[src/rtl/game_reaction_timer_pkg.sv]
// Shared state encoding and width helper for the reaction-time game.
// Pure definitions: no latency, no flow control.
// No backpressure: constants only.
package game_reaction_timer_pkg;

    localparam logic [2:0] ST_IDLE    = 3'd0;
    localparam logic [2:0] ST_WAIT    = 3'd1;
    localparam logic [2:0] ST_GO      = 3'd2;
    localparam logic [2:0] ST_RESULT  = 3'd3;
    localparam logic [2:0] ST_FOUL    = 3'd4;
    localparam logic [2:0] ST_TIMEOUT = 3'd5;

    function automatic int bcd_w(input int num_digits);
        return 4 * num_digits;
    endfunction

endpackage

[src/rtl/game_reaction_timer_ms_tick_gen.sv]
// Millisecond prescaler: one-cycle tick every CLK_HZ/1000 cycles after clr.
// Latency: first tick TICK_CYC cycles after clr is released; no backpressure.
module ms_tick_gen #(
    parameter int CLK_HZ = 10_000_000
) (
    input  logic clk,
    input  logic rst_n,
    input  logic clr,
    output logic tick
);
    localparam int TICK_CYC = CLK_HZ / 1000;
    localparam int CNT_W    = (TICK_CYC > 2) ? $clog2(TICK_CYC) : 1;

    logic [CNT_W-1:0] r_cnt;

    assign tick = (r_cnt == CNT_W'(TICK_CYC - 1));

    always_ff @(posedge clk or negedge rst_n) begin
        if (!rst_n) begin
            r_cnt <= '0;
        end else if (clr || tick) begin
            r_cnt <= '0;
        end else begin
            r_cnt <= r_cnt + CNT_W'(1);
        end
    end

endmodule

[src/rtl/game_reaction_timer.sv]
// Reaction-time game: random pre-GO delay, BCD millisecond count, foul/timeout detection.
// Latency: outputs registered, one cycle after the causing btn_pulse/tick; no backpressure.
// Optional best-time tracking enabled by defining GAME_REACTION_BEST_EN.
module game_reaction_timer
    import game_reaction_timer_pkg::*;
#(
    parameter int CLK_HZ       = 10_000_000,
    parameter int NUM_DIGITS   = 3,
    parameter int MIN_DELAY_MS = 1000,
    parameter int RAND_W       = 10
) (
    input  logic                           clk,
    input  logic                           rst_n,
    input  logic                           ena,
    input  logic                           btn_pulse,
    input  logic [RAND_W-1:0]              rand_in,
    output logic [bcd_w(NUM_DIGITS)-1:0]   time_bcd,
    output logic                           go_led,
    output logic                           foul,
    output logic                           timeout,
    output logic [2:0]                     state_o,
    output logic [bcd_w(NUM_DIGITS)-1:0]   best_bcd,
    output logic                           best_valid
);
    localparam int BCD_W = bcd_w(NUM_DIGITS);
    localparam int DLY_W = $clog2(MIN_DELAY_MS + (2 ** RAND_W));

    logic [2:0]       r_state;
    logic [DLY_W-1:0] r_delay;
    logic [BCD_W-1:0] r_time;

    logic             w_tick;
    logic             w_clr;
    logic             w_go_enter;
    logic [BCD_W-1:0] w_inc;
    logic [NUM_DIGITS:0] w_carry;

    // Prescaler only runs in WAIT/GO; it restarts on entry to GO so the first ms is full.
    assign w_go_enter = (r_state == ST_WAIT) && w_tick && !btn_pulse && (r_delay <= DLY_W'(1));
    assign w_clr      = !ena || ((r_state != ST_WAIT) && (r_state != ST_GO)) || w_go_enter;

    ms_tick_gen #(.CLK_HZ(CLK_HZ)) u_tick (
        .clk   (clk),
        .rst_n (rst_n),
        .clr   (w_clr),
        .tick  (w_tick)
    );

    assign w_carry[0] = 1'b1;

    genvar gi;
    generate
        for (gi = 0; gi < NUM_DIGITS; gi++) begin : g_bcd
            logic [3:0] w_dig;
            assign w_dig            = r_time[4*gi +: 4];
            assign w_carry[gi+1]    = w_carry[gi] && (w_dig == 4'd9);
            assign w_inc[4*gi +: 4] = !w_carry[gi]      ? w_dig :
                                      (w_dig == 4'd9)   ? 4'd0  : w_dig + 4'd1;
        end
    endgenerate

    always_ff @(posedge clk or negedge rst_n) begin
        if (!rst_n) begin
            r_state <= ST_IDLE;
            r_delay <= '0;
            r_time  <= '0;
        end else if (!ena) begin
            r_state <= ST_IDLE;
        end else begin
            case (r_state)
                ST_IDLE: begin
                    if (btn_pulse) begin
                        r_delay <= DLY_W'(MIN_DELAY_MS) + DLY_W'(rand_in);
                        r_state <= ST_WAIT;
                    end
                end
                ST_WAIT: begin
                    if (btn_pulse) begin
                        r_state <= ST_FOUL;
                        r_time  <= '0;
                    end else if (w_go_enter) begin
                        r_state <= ST_GO;
                        r_time  <= '0;
                    end else if (w_tick) begin
                        r_delay <= r_delay - DLY_W'(1);
                    end
                end
                ST_GO: begin
                    if (btn_pulse) begin
                        r_state <= ST_RESULT;
                    end else if (w_tick) begin
                        if (w_carry[NUM_DIGITS]) begin
                            r_state <= ST_TIMEOUT;
                        end else begin
                            r_time <= w_inc;
                        end
                    end
                end
                ST_RESULT, ST_FOUL, ST_TIMEOUT: begin
                    if (btn_pulse) begin
                        r_state <= ST_IDLE;
                    end
                end
                default: r_state <= ST_IDLE;
            endcase
        end
    end

    assign time_bcd = r_time;
    assign state_o  = r_state;
    assign go_led   = (r_state == ST_GO);
    assign foul     = (r_state == ST_FOUL);
    assign timeout  = (r_state == ST_TIMEOUT);

`ifdef GAME_REACTION_BEST_EN
    logic [BCD_W-1:0] r_best;
    logic             r_best_vld;

    // Packed BCD compares correctly as plain unsigned.
    always_ff @(posedge clk or negedge rst_n) begin
        if (!rst_n) begin
            r_best     <= '0;
            r_best_vld <= 1'b0;
        end else if (ena && (r_state == ST_GO) && btn_pulse &&
                     (!r_best_vld || (r_time < r_best))) begin
            r_best     <= r_time;
            r_best_vld <= 1'b1;
        end
    end

    assign best_bcd   = r_best;
    assign best_valid = r_best_vld;
`else
    assign best_bcd   = '0;
    assign best_valid = 1'b0;
`endif

endmodule

[config.mk]
export PLATFORM = asap7
export DESIGN_NAME = game_reaction_timer
export DESIGN_NICKNAME = d
export VERILOG_FILES = /design/src/rtl/game_reaction_timer_pkg.sv /design/src/rtl/game_reaction_timer_ms_tick_gen.sv /design/src/rtl/game_reaction_timer.sv
export SDC_FILE = /design/constraint.sdc
export NUM_CORES = 1
export LEC_CHECK = 0
export ABC_AREA = 0
export BUFFER_PORTS_ARGS = -buffer_cell BUFx2_ASAP7_75t_R
export CAP_MARGIN = 20
export CORE_ASPECT_RATIO = 1.5
export CORE_MARGIN = 1.2
export CORE_UTILIZATION = 45
export CORNER = TC
export CTS_CLUSTER_DIAMETER = 8
export DETAILED_ROUTE_END_ITERATION = 16
export GPL_TIMING_DRIVEN = 0
export PLACE_DENSITY = 0.74
export REMOVE_ABC_BUFFERS = 1
export SLEW_MARGIN = 20
export SYNTH_ARGS = -nofsm -noshare
export SYNTH_HDL_FRONTEND = slang
export SYNTH_SLANG_ARGS = --single-unit
[constraint.sdc]
# times in ps, capacitances in fF
create_clock -name clk -period 735 [get_ports clk]
set_input_delay 36.75 -clock clk [delete_from_list [all_inputs] [get_ports clk]]
set_output_delay 36.75 -clock clk [all_outputs]
set_load 5 [all_outputs]
==> results of run 1 <==
## stage by stage
stage | worst slack (ps) | cells | util
4_1_cts | 317.2 | 458 | 0.5330
5_1_grt | 299.0 | 458 | 0.5330
6_report | 312.6 | 458 | 0.5330
3_5_place_dp | 315.2 | 450 | 0.5235
2_1_floorplan | 334.5 | 335 | -
3_3_place_gp | 314.1 | 450 | 0.5235
## metal layers
layer / track usage / share of wire
M3: 0.1459 / 0.53
M2: 0.1348 / 0.33
M7: 0 / 0
M4: 0.02240 / 0.095
M5: 0.02803 / 0.042
M6: 0 / 0
## worst min path at each step
stage	end	startpoint	depth (start not counted)	slack (ps)
2_1_floorplan	r_delay[0]$_DFFE_PN0P_	rst_n	0	16
3_3_place_gp	r_delay[0]$_DFFE_PN0P_	rand_in[0]	3	65
3_5_place_dp	time_bcd[10]$_DFFE_PN0P_	time_bcd[10]$_DFFE_PN0P_	1	66
4_1_cts	r_delay[0]$_DFFE_PN0P_	rand_in[0]	3	3
5_1_grt	r_delay[0]$_DFFE_PN0P_	rand_in[0]	3	2
6_report	r_delay[0]$_DFFE_PN0P_	rand_in[0]	3	3
## logic make-up after synthesis
logic type / count (synthesis) / share of synthesized area
other: 2 / 0.002165
and+or+nand+nor: 125 / 0.2938
AOI/OAI and AO/OA: 79 / 0.2245
xor gates and xnor gates: 6 / 0.02382
DFF: 40 / 0.3753
buffers and inverters: 57 / 0.08048
## cell usage in the layout (no fill, tap or decap), types with 5 or more instances in the layout
master       count
DFFASRHQNx1     40
AO32x1           8
OAI21x1         15
OR2x2           10
INVx1           30
BUFx4            5
NOR2x1           6
TIELOx1         13
TIEHIx1         40
OR4x1            9
BUFx2           33
OA211x2          6
AO21x1          22
OA21x2           7
AND4x1           9
NAND2x1         16
AND3x1          27
AO22x1           7
AND2x2          17
OR3x1           16
AOI21x1          7
## Yosys cell counts (all sizes together), types with 4 or more instances
cell type	count
OA211	6
NOR2	6
DFFASRHQN	40
OA21	7
NAND3	4
OR2	10
XNOR2	4
BUF	25
NAND2	17
AO21	22
AND5	4
AO32	8
OAI21	15
AO22	7
OR3	16
OR5	4
OR4	9
AND2	17
INV	32
AND4	9
AND3	28
AOI21	7
## area by class of cell
cell class	count	area [um2]	share of cell area
well taps	84	2.449	0.05285
inverters	32	1.429	0.03083
multi-input cells	210	21.90	0.4725
flip-flops and latches	40	15.16	0.3271
clock buffers	8	0.8311	0.01793
tie cells	53	2.318	0.05002
repair buffers	31	2.260	0.04876
## sequential cells by signal (all words and copies together), names as in the netlist
| name | flops |
|---|---|
| u_tick.r_cnt | 14 |
| time_bcd | 12 |
| r_delay | 11 |
| state_o | 3 |
## worst max-delay path: cells and delay by family, from the launching register on
family          cells  cell delay, ps
compound gates      3             133
flops               1              94
buf+inv             1              69
simple gates        2             105
## power by group
group	switching, W	leakage (nW)	internal (W)	total, W
combinational	0.0000543	23.7	0.0000383	0.0000927
sequential	0.0000188	6.05	0.0000638	0.0000826
clock	0.0000205	0.972	0.0000195	0.0000400
==> impl_metrics.ini, run 1 <==
[worst_setup_path]
worstPathRequired_ps = 775
cp_max_fo = 20
critical_path_class = reg2reg
path_cells = OR2x2 > INVx1 > AND4x1 > AOI211x1 > OA211x2 > OAI22x1
r2r-end = time_bcd[9]$_DFFE_PN0P_
crit_end = time_bcd[9]$_DFFE_PN0P_
reg2reg_slack_ps = 313
max_stage_delay_ps = 94
cp-end-kind = register
critPathArrivalTime_ps = 462
reg2reg_depth = 6
rr_startpoint = state_o[1]$_DFFE_PN0P_
crit_slowest_cell = DFFASRHQNx1
startpoint_type = register
setup.worst_path.start = state_o[1]$_DFFE_PN0P_

[clock_network]
cts_sinks = 40
path_clk_slew_ps = 23
numCtsBuffers = 5
clockRootBuffer = BUFx4
clk_latency_ps = 56
cts_tree = done
cts_resized = 0
htreeDepth = 2
clock_path_buffers = 2
hold_buffers = 0
cts_setup_buffers = 0

[die]
die_y_um = 14.00
fp.dieW_um = 10.14
initial_core_util = 0.4646
dieArea_um2 = 141.9
io_pins = 45
core_um2 = 86.96
placementRows = 42

[logic_synthesis]
ys_async_sr_fraction = 1.000
synth_top_area_share = 0.3753
yosysWarnings = 1
syn_area_per_cell_um2 = 0.1307
ys.flop_type = DFFASRHQNx1
synth_cells = 309
synth-seq-cells = 40
synth.distinct_cells = 34
synth.area.top_cells = DFFASRHQNx1 (38%), AND3x1 (5.8%), AO21x1 (4.8%)
synth_area_um2 = 40.40
synth_top_area_cell = DFFASRHQNx1
ys_seq_area_frac = 0.3753

[place]
dpl.hpwl_um = 581.5
placed_area_um2 = 45.52
place.gp.congestion = 0.6037
port_buffers = 31

[global_route]
grt_pass1_vias = 2879
overflow = 0
grt_max_degree = 41
grt_pass1_wl_um = 1284
grt_use_total = 0.06826

[cells_and_area]
num_antenna_cells = 0
drive_above_1_share = 0.2460
fill_cells = 470
final_nets = 387
stdcell_area_um2 = 46.35
area_delta_synth_final_pct = 14.72

[power_and_ir_drop]
p_leak_nw = 30.70
powerDensity_nw_per_um2 = 4645
peakVddDrop_mv = 1.251
p_total_w = 0.0002153

[timing]
finalHoldViolations = 0
setup_viol = 0
finalClockSkew_ps = 3.380
max_freq_ghz = 2.368
fin_crit_sh = 0.5746
whs_ps = 3.451
slew_headroom = 0.3686
tns_ps = 0
tightestPinTransition_ps = 202.0
rsz0062_at_grt = false
fin_crit_ps = 422.4
maxSlewViolCount = 0

[run]
cap_viol_max_count = 0

[route]
ant_nets = 0
via_per_inst = 6.773
num_vias = 3102
wl_m2_um = 255
drt_pass1_iterations = 3
wire_per_inst_um = 1.705
routed-wl-m4_um = 74
first_iter_violations = 162
drcViolationCount = 0
dr_wl_m3_um = 416
routed_wl_um = 781

[status]
status = complete, no violations

[hold_path]
hold_path_class = in2reg
(Power assumes the default switching activity.)
==> inputs of run 2 (changes only) <==
Settings changed: PLACE_DENSITY 0.74 to 0.76.
Clock period 735 ps to 345 ps, I/O delays scaled along.
==> impl_metrics.ini, run 2 (same netlist as run 1, synthesis figures left out) <==
[cells_and_area]
area_delta_synth_final_pct = 19.34
drive_above_1_share = 0.2893
num_antenna_cells = 0
final_util = 0.5545
largest_reg_flops = 14
layout_common_cells = DFFASRHQNx1 (40), TIEHIx1 (40), BUFx2 (38), INVx1 (29), AND3x1 (27)
final_nets = 407
regMostFlops = u_tick.r_cnt

[global_route]
grt_max_degree = 41
overflow = 0
grt_pass1_wl_um = 1333
grt_pass1_vias = 2990
grt_use_total = 0.07104

[timing]
maxSlewViolCount = 0
fin_crit_ps = 331.6
slew_headroom = 0.4405
max_freq_ghz = 3.016
rsz0062_at_grt = false
tns_ps = 0
finalClockSkew_ps = 4.311
whs_ps = 3.144
fin_crit_sh = 0.9611
finalHoldViolations = 0
tightestPinTransition_ps = 179.0
setup_viol = 0
fin_ws_ps = 13.43

[worst_setup_path]
r2r-end = u_tick.r_cnt[13]$_DFF_PN0_
critical_path_class = reg2reg
crit_path_frequent_cell = OR5x1
critPathArrivalTime_ps = 371
cp_num_buf_inv = 0
startpoint_type = register
cp_top_family = simple AND/OR/NAND/NOR gates
reg2reg_slack_ps = 13
rr_startpoint = u_tick.r_cnt[1]$_DFF_PN0_
reg2reg_depth = 6
crit_slowest_cell = DFFASRHQNx1
max_stage_delay_ps = 72
cp_max_fo = 5
cp-end-kind = register
worstPathRequired_ps = 384
path_cells = OR5x1 > OR5x1 > OR2x2 > OR3x2 > OAI21x1 > AND3x2

[route]
drcViolationCount = 0
via_per_inst = 6.628
routed-wl-m4_um = 86
first_iter_violations = 83
wire_per_inst_um = 1.713
drt_pass1_iterations = 4
routed_wl_um = 819
ant_nets = 0
highest-signal-layer = M5
wl_m2_um = 265
num_vias = 3168
dr_wl_m3_um = 443

[clock_network]
cts_tree = done
path_clk_slew_ps = 24
clockRootBuffer = BUFx4
clock_path_buffers = 2
cts_sinks = 40
htreeDepth = 2
numCtsBuffers = 5
clk_latency_ps = 57

[die]
die_y_um = 14.00
fp.dieW_um = 10.14
initial_core_util = 0.4646
placementRows = 42
core_um2 = 86.96
dieArea_um2 = 141.9
io_pins = 45

[hold_path]
min_delay_path_depth = 3
min_from = ena
hold_path_end = state_o[1]$_DFFE_PN0P_
hold_path_class = in2reg

[run]
cap_viol_max_count = 0

[status]
status = complete, no violations

[power_and_ir_drop]
p_leak_nw = 34.06
peakVddDrop_mv = 2.138
p_total_w = 0.0004747
powerDensity_nw_per_um2 = 9846

[place]
place.gp.congestion = 0.6089
port_buffers = 31
dp_slack_ps = -73.22
dpl.hpwl_um = 590.4
run 2: final cells by class:
cell class                      count  area (um2)
Sequential cell                    40       15.16
Tap cell                           84       2.449
Fill cell                         465       38.74
Inverter                           32       1.458
Tie cell                           53       2.318
Timing Repair Buffer               50       3.951
Clock buffer                        7      0.7873
Multi-Input combinational cell    211       22.02
Clock inverter                      1     0.07290
run 2: tightest hold or removal path: stages:
cell and delay [ps]:
BUFx2 15, BUFx2 25, AND4x1 19
run 2: worst max path at each step:
stage | endpoint | cells past startpoint | start
after floorplan | time_bcd[9]$_DFFE_PN0P_ | 6 | state_o[1]$_DFFE_PN0P_
after global placement | time_bcd[9]$_DFFE_PN0P_ | 6 | state_o[1]$_DFFE_PN0P_
after detailed placement | time_bcd[9]$_DFFE_PN0P_ | 6 | state_o[1]$_DFFE_PN0P_
after CTS | u_tick.r_cnt[13]$_DFF_PN0_ | 6 | u_tick.r_cnt[3]$_DFF_PN0_
after global routing | u_tick.r_cnt[13]$_DFF_PN0_ | 6 | u_tick.r_cnt[1]$_DFF_PN0_
final | u_tick.r_cnt[13]$_DFF_PN0_ | 6 | u_tick.r_cnt[1]$_DFF_PN0_
run 2: where the power goes:
group	leakage, nW	internal (W)	switching, W
Clock	1.05	0.0000424	0.0000459
Combinational	27.0	0.0000905	0.000124
Sequential	6.05	0.000136	0.0000357
run 2: per-stage QoR:
stage | instances | cell area, um2
detailed placement | 450 | 45.52
floorplan | 335 | 40.81
finish | 478 | 48.22
global placement | 450 | 45.52
global route | 478 | 48.22
CTS | 475 | 47.91
run 2: what timing repair did:
action	4_1_cts	5_1_grt
pin swaps	2	3
hold buffers	6	0
resized for setup	1	2
endpoints found under the setup margin	13	12
setup buffers	11	2
hold endpoints to repair	45	0
gates cloned	0	1
run 2: layer usage:
layer / track usage / vias to the layer above
M7: 0 / -
M2: 0.1362 / 1723
M5: 0.02248 / 0
M4: 0.02269 / 23
M6: 0 / 0
M1: - / 1209
M3: 0.1605 / 213
==> inputs of run 3 (changes only) <==
Settings changed: PLACE_DENSITY 0.76 to 0.69.
==> impl_metrics.ini, run 3 (same netlist as run 1, synthesis figures left out) <==
[status]
status = complete, no violations

[power_and_ir_drop]
p_leak_nw = 34.29
peakVddDrop_mv = 2.465
p_seq_frac = 0.359
power_switching_w = 0.0002052
p_comb_frac = 0.446
powerDensity_nw_per_um2 = 9880
clkPwrFrac = 0.195
p_int_w = 0.0002733
netSwitchingFraction = 0.4288

[place]
dpl.hpwl_um = 577.7
place.gp.congestion = 0.5764
placed_area_um2 = 45.52
port_buffers = 31

[timing]
finalClockSkew_ps = 3.072
tightestPinTransition_ps = 174.9
fin_crit_sh = 0.9711
fin_crit_ps = 335.0
setup_viol = 0
tns_ps = 0
maxSlewViolCount = 0
rsz0062_at_grt = false
max_freq_ghz = 2.985
slew_headroom = 0.4535
finalHoldViolations = 0

[global_route]
grt_pass1_wl_um = 1313
gr-usage-m4 = 0.02036
m3_usage = 0.1624
overflow = 0
grtUsagem2 = 0.1310
grt_max_degree = 41
grt_use_total = 0.07066
grt_pass1_vias = 2977
top_usage_layer = M3

[worst_setup_path]
startpoint_type = register
path_cells = OR5x1 > OR5x1 > OR2x2 > OR3x1 > OAI21x1 > AND3x2
critical_path_class = reg2reg
crit_path_frequent_cell = OR5x1
rr_startpoint = u_tick.r_cnt[1]$_DFF_PN0_
cp_top_family = simple AND/OR/NAND/NOR gates
max_stage_delay_ps = 73
worstPathRequired_ps = 385
cp_num_buf_inv = 0
critPathArrivalTime_ps = 375
cp-end-kind = register
crit_slowest_cell = DFFASRHQNx1
setup.worst_path.start = u_tick.r_cnt[1]$_DFF_PN0_
cp_max_fo = 5

[die]
fp.dieW_um = 10.14
dieArea_um2 = 141.9
core_um2 = 86.96
initial_core_util = 0.4646
die_y_um = 14.00
placementRows = 42
io_pins = 45

[clock_network]
clockRootBuffer = BUFx4
cts_sinks = 40
clk_latency_ps = 57
htreeDepth = 2
clock_path_buffers = 2
path_clk_slew_ps = 24
cts_tree = done
numCtsBuffers = 5

[route]
drt_pass1_iterations = 4
dr_wl_m3_um = 445
num_vias = 3153
ant_nets = 0
first_iter_violations = 86
drcViolationCount = 0
wire_per_inst_um = 1.663
routed-wl-m4_um = 70
via_per_inst = 6.555
routed_wl_um = 800
wl_m2_um = 253

[hold_path]
hold_path_class = in2async

[cells_and_area]
drive_above_1_share = 0.2947
area_delta_synth_final_pct = 19.89
num_antenna_cells = 0
final_util = 0.5570
final_nets = 410
layout_common_cells = DFFASRHQNx1 (40), TIEHIx1 (40), BUFx2 (38), INVx1 (29), AND3x1 (27)
regMostFlops = u_tick.r_cnt
fill_cells = 494
largest_reg_flops = 14
stdcell_area_um2 = 48.43

[run]
cap_viol_max_count = 0
## run 3: cell count changes in the layout (fill, tap and decap cells not counted), sizes merged
cell and delta:
BUF +3
## run 3: worst paths after layout
check / slack, ps / cells after the start / end
max reg2reg: 10 / 6 / u_tick.r_cnt[13]$_DFF_PN0_
min: 6 / 2 / state_o[0]$_DFFE_PN0P_
max: 10 / 6 / u_tick.r_cnt[13]$_DFF_PN0_
min in group clk: 10 / 4 / r_delay[3]$_DFFE_PN0P_
max in group asynchronous: 305 / 2 / u_tick.r_cnt[11]$_DFF_PN0_
min reg2reg: 65 / 1 / time_bcd[10]$_DFFE_PN0P_
## run 3: worst reg2reg max path: stages (launching register included)
cell and delay [ps]:
DFFASRHQNx1 73, OR5x1 64, OR5x1 54, OR2x2 34
OR3x1 46, OAI21x1 18, AND3x2 30
## run 3: stage by stage
stage / setup WS [ps] / hold slack (ps) / std cells / total power, W
6_report: 9.967 / 6.353 / 481 / 0.0004785
2_1_floorplan: -55.51 / -3.913 / 335 / 0.0003375
3_5_place_dp: -76.30 / 47.33 / 450 / 0.0003756
5_1_grt: 0.4363 / 8.543 / 481 / 0.0004983
4_1_cts: 0.6445 / 0.2009 / 476 / 0.0004777
3_3_place_gp: -78.10 / 46.16 / 450 / 0.0003744
## run 3: layout make-up
type	count	area (um2)	share of cell area
timing repair buffer	53	4.082	0.08429
multi-input combinational	211	22.02	0.4545
tap	84	2.449	0.05057
sequential	40	15.16	0.3131
tie	53	2.318	0.04786
inverter	32	1.473	0.03040
clock inverter	1	0.07290	0.001505
clock buffer	7	0.8602	0.01776
## run 3: per-layer routing
metal	up-vias	part of all wire
M1	1215	-
M2	1717	0.32
M3	189	0.56
M4	32	0.088
M5	0	0.039
M6	0	0
M7	-	0
## run 3: power groups by stage
stage	sequential (W)	combinational (W)	clock [W]
2_1_floorplan	0.000172	0.000165	0
3_3_place_gp	0.000179	0.000196	0
3_5_place_dp	0.000178	0.000197	0
4_1_cts	0.000172	0.000211	0.0000946
5_1_grt	0.000175	0.000224	0.0000995
6_report	0.000172	0.000213	0.0000931
## run 3: what timing repair did
| item | 4_1_cts | 5_1_grt |
|---|---|---|
| endpoints found under the setup margin | 13 | 13 |
| pin swaps | 2 | 3 |
| setup buffers | 12 | 3 |
| hold buffers | 6 | 1 |
| cloned | 0 | 1 |
| resized for setup | 1 | 3 |
| endpoints found under the hold margin | 45 | 2 |
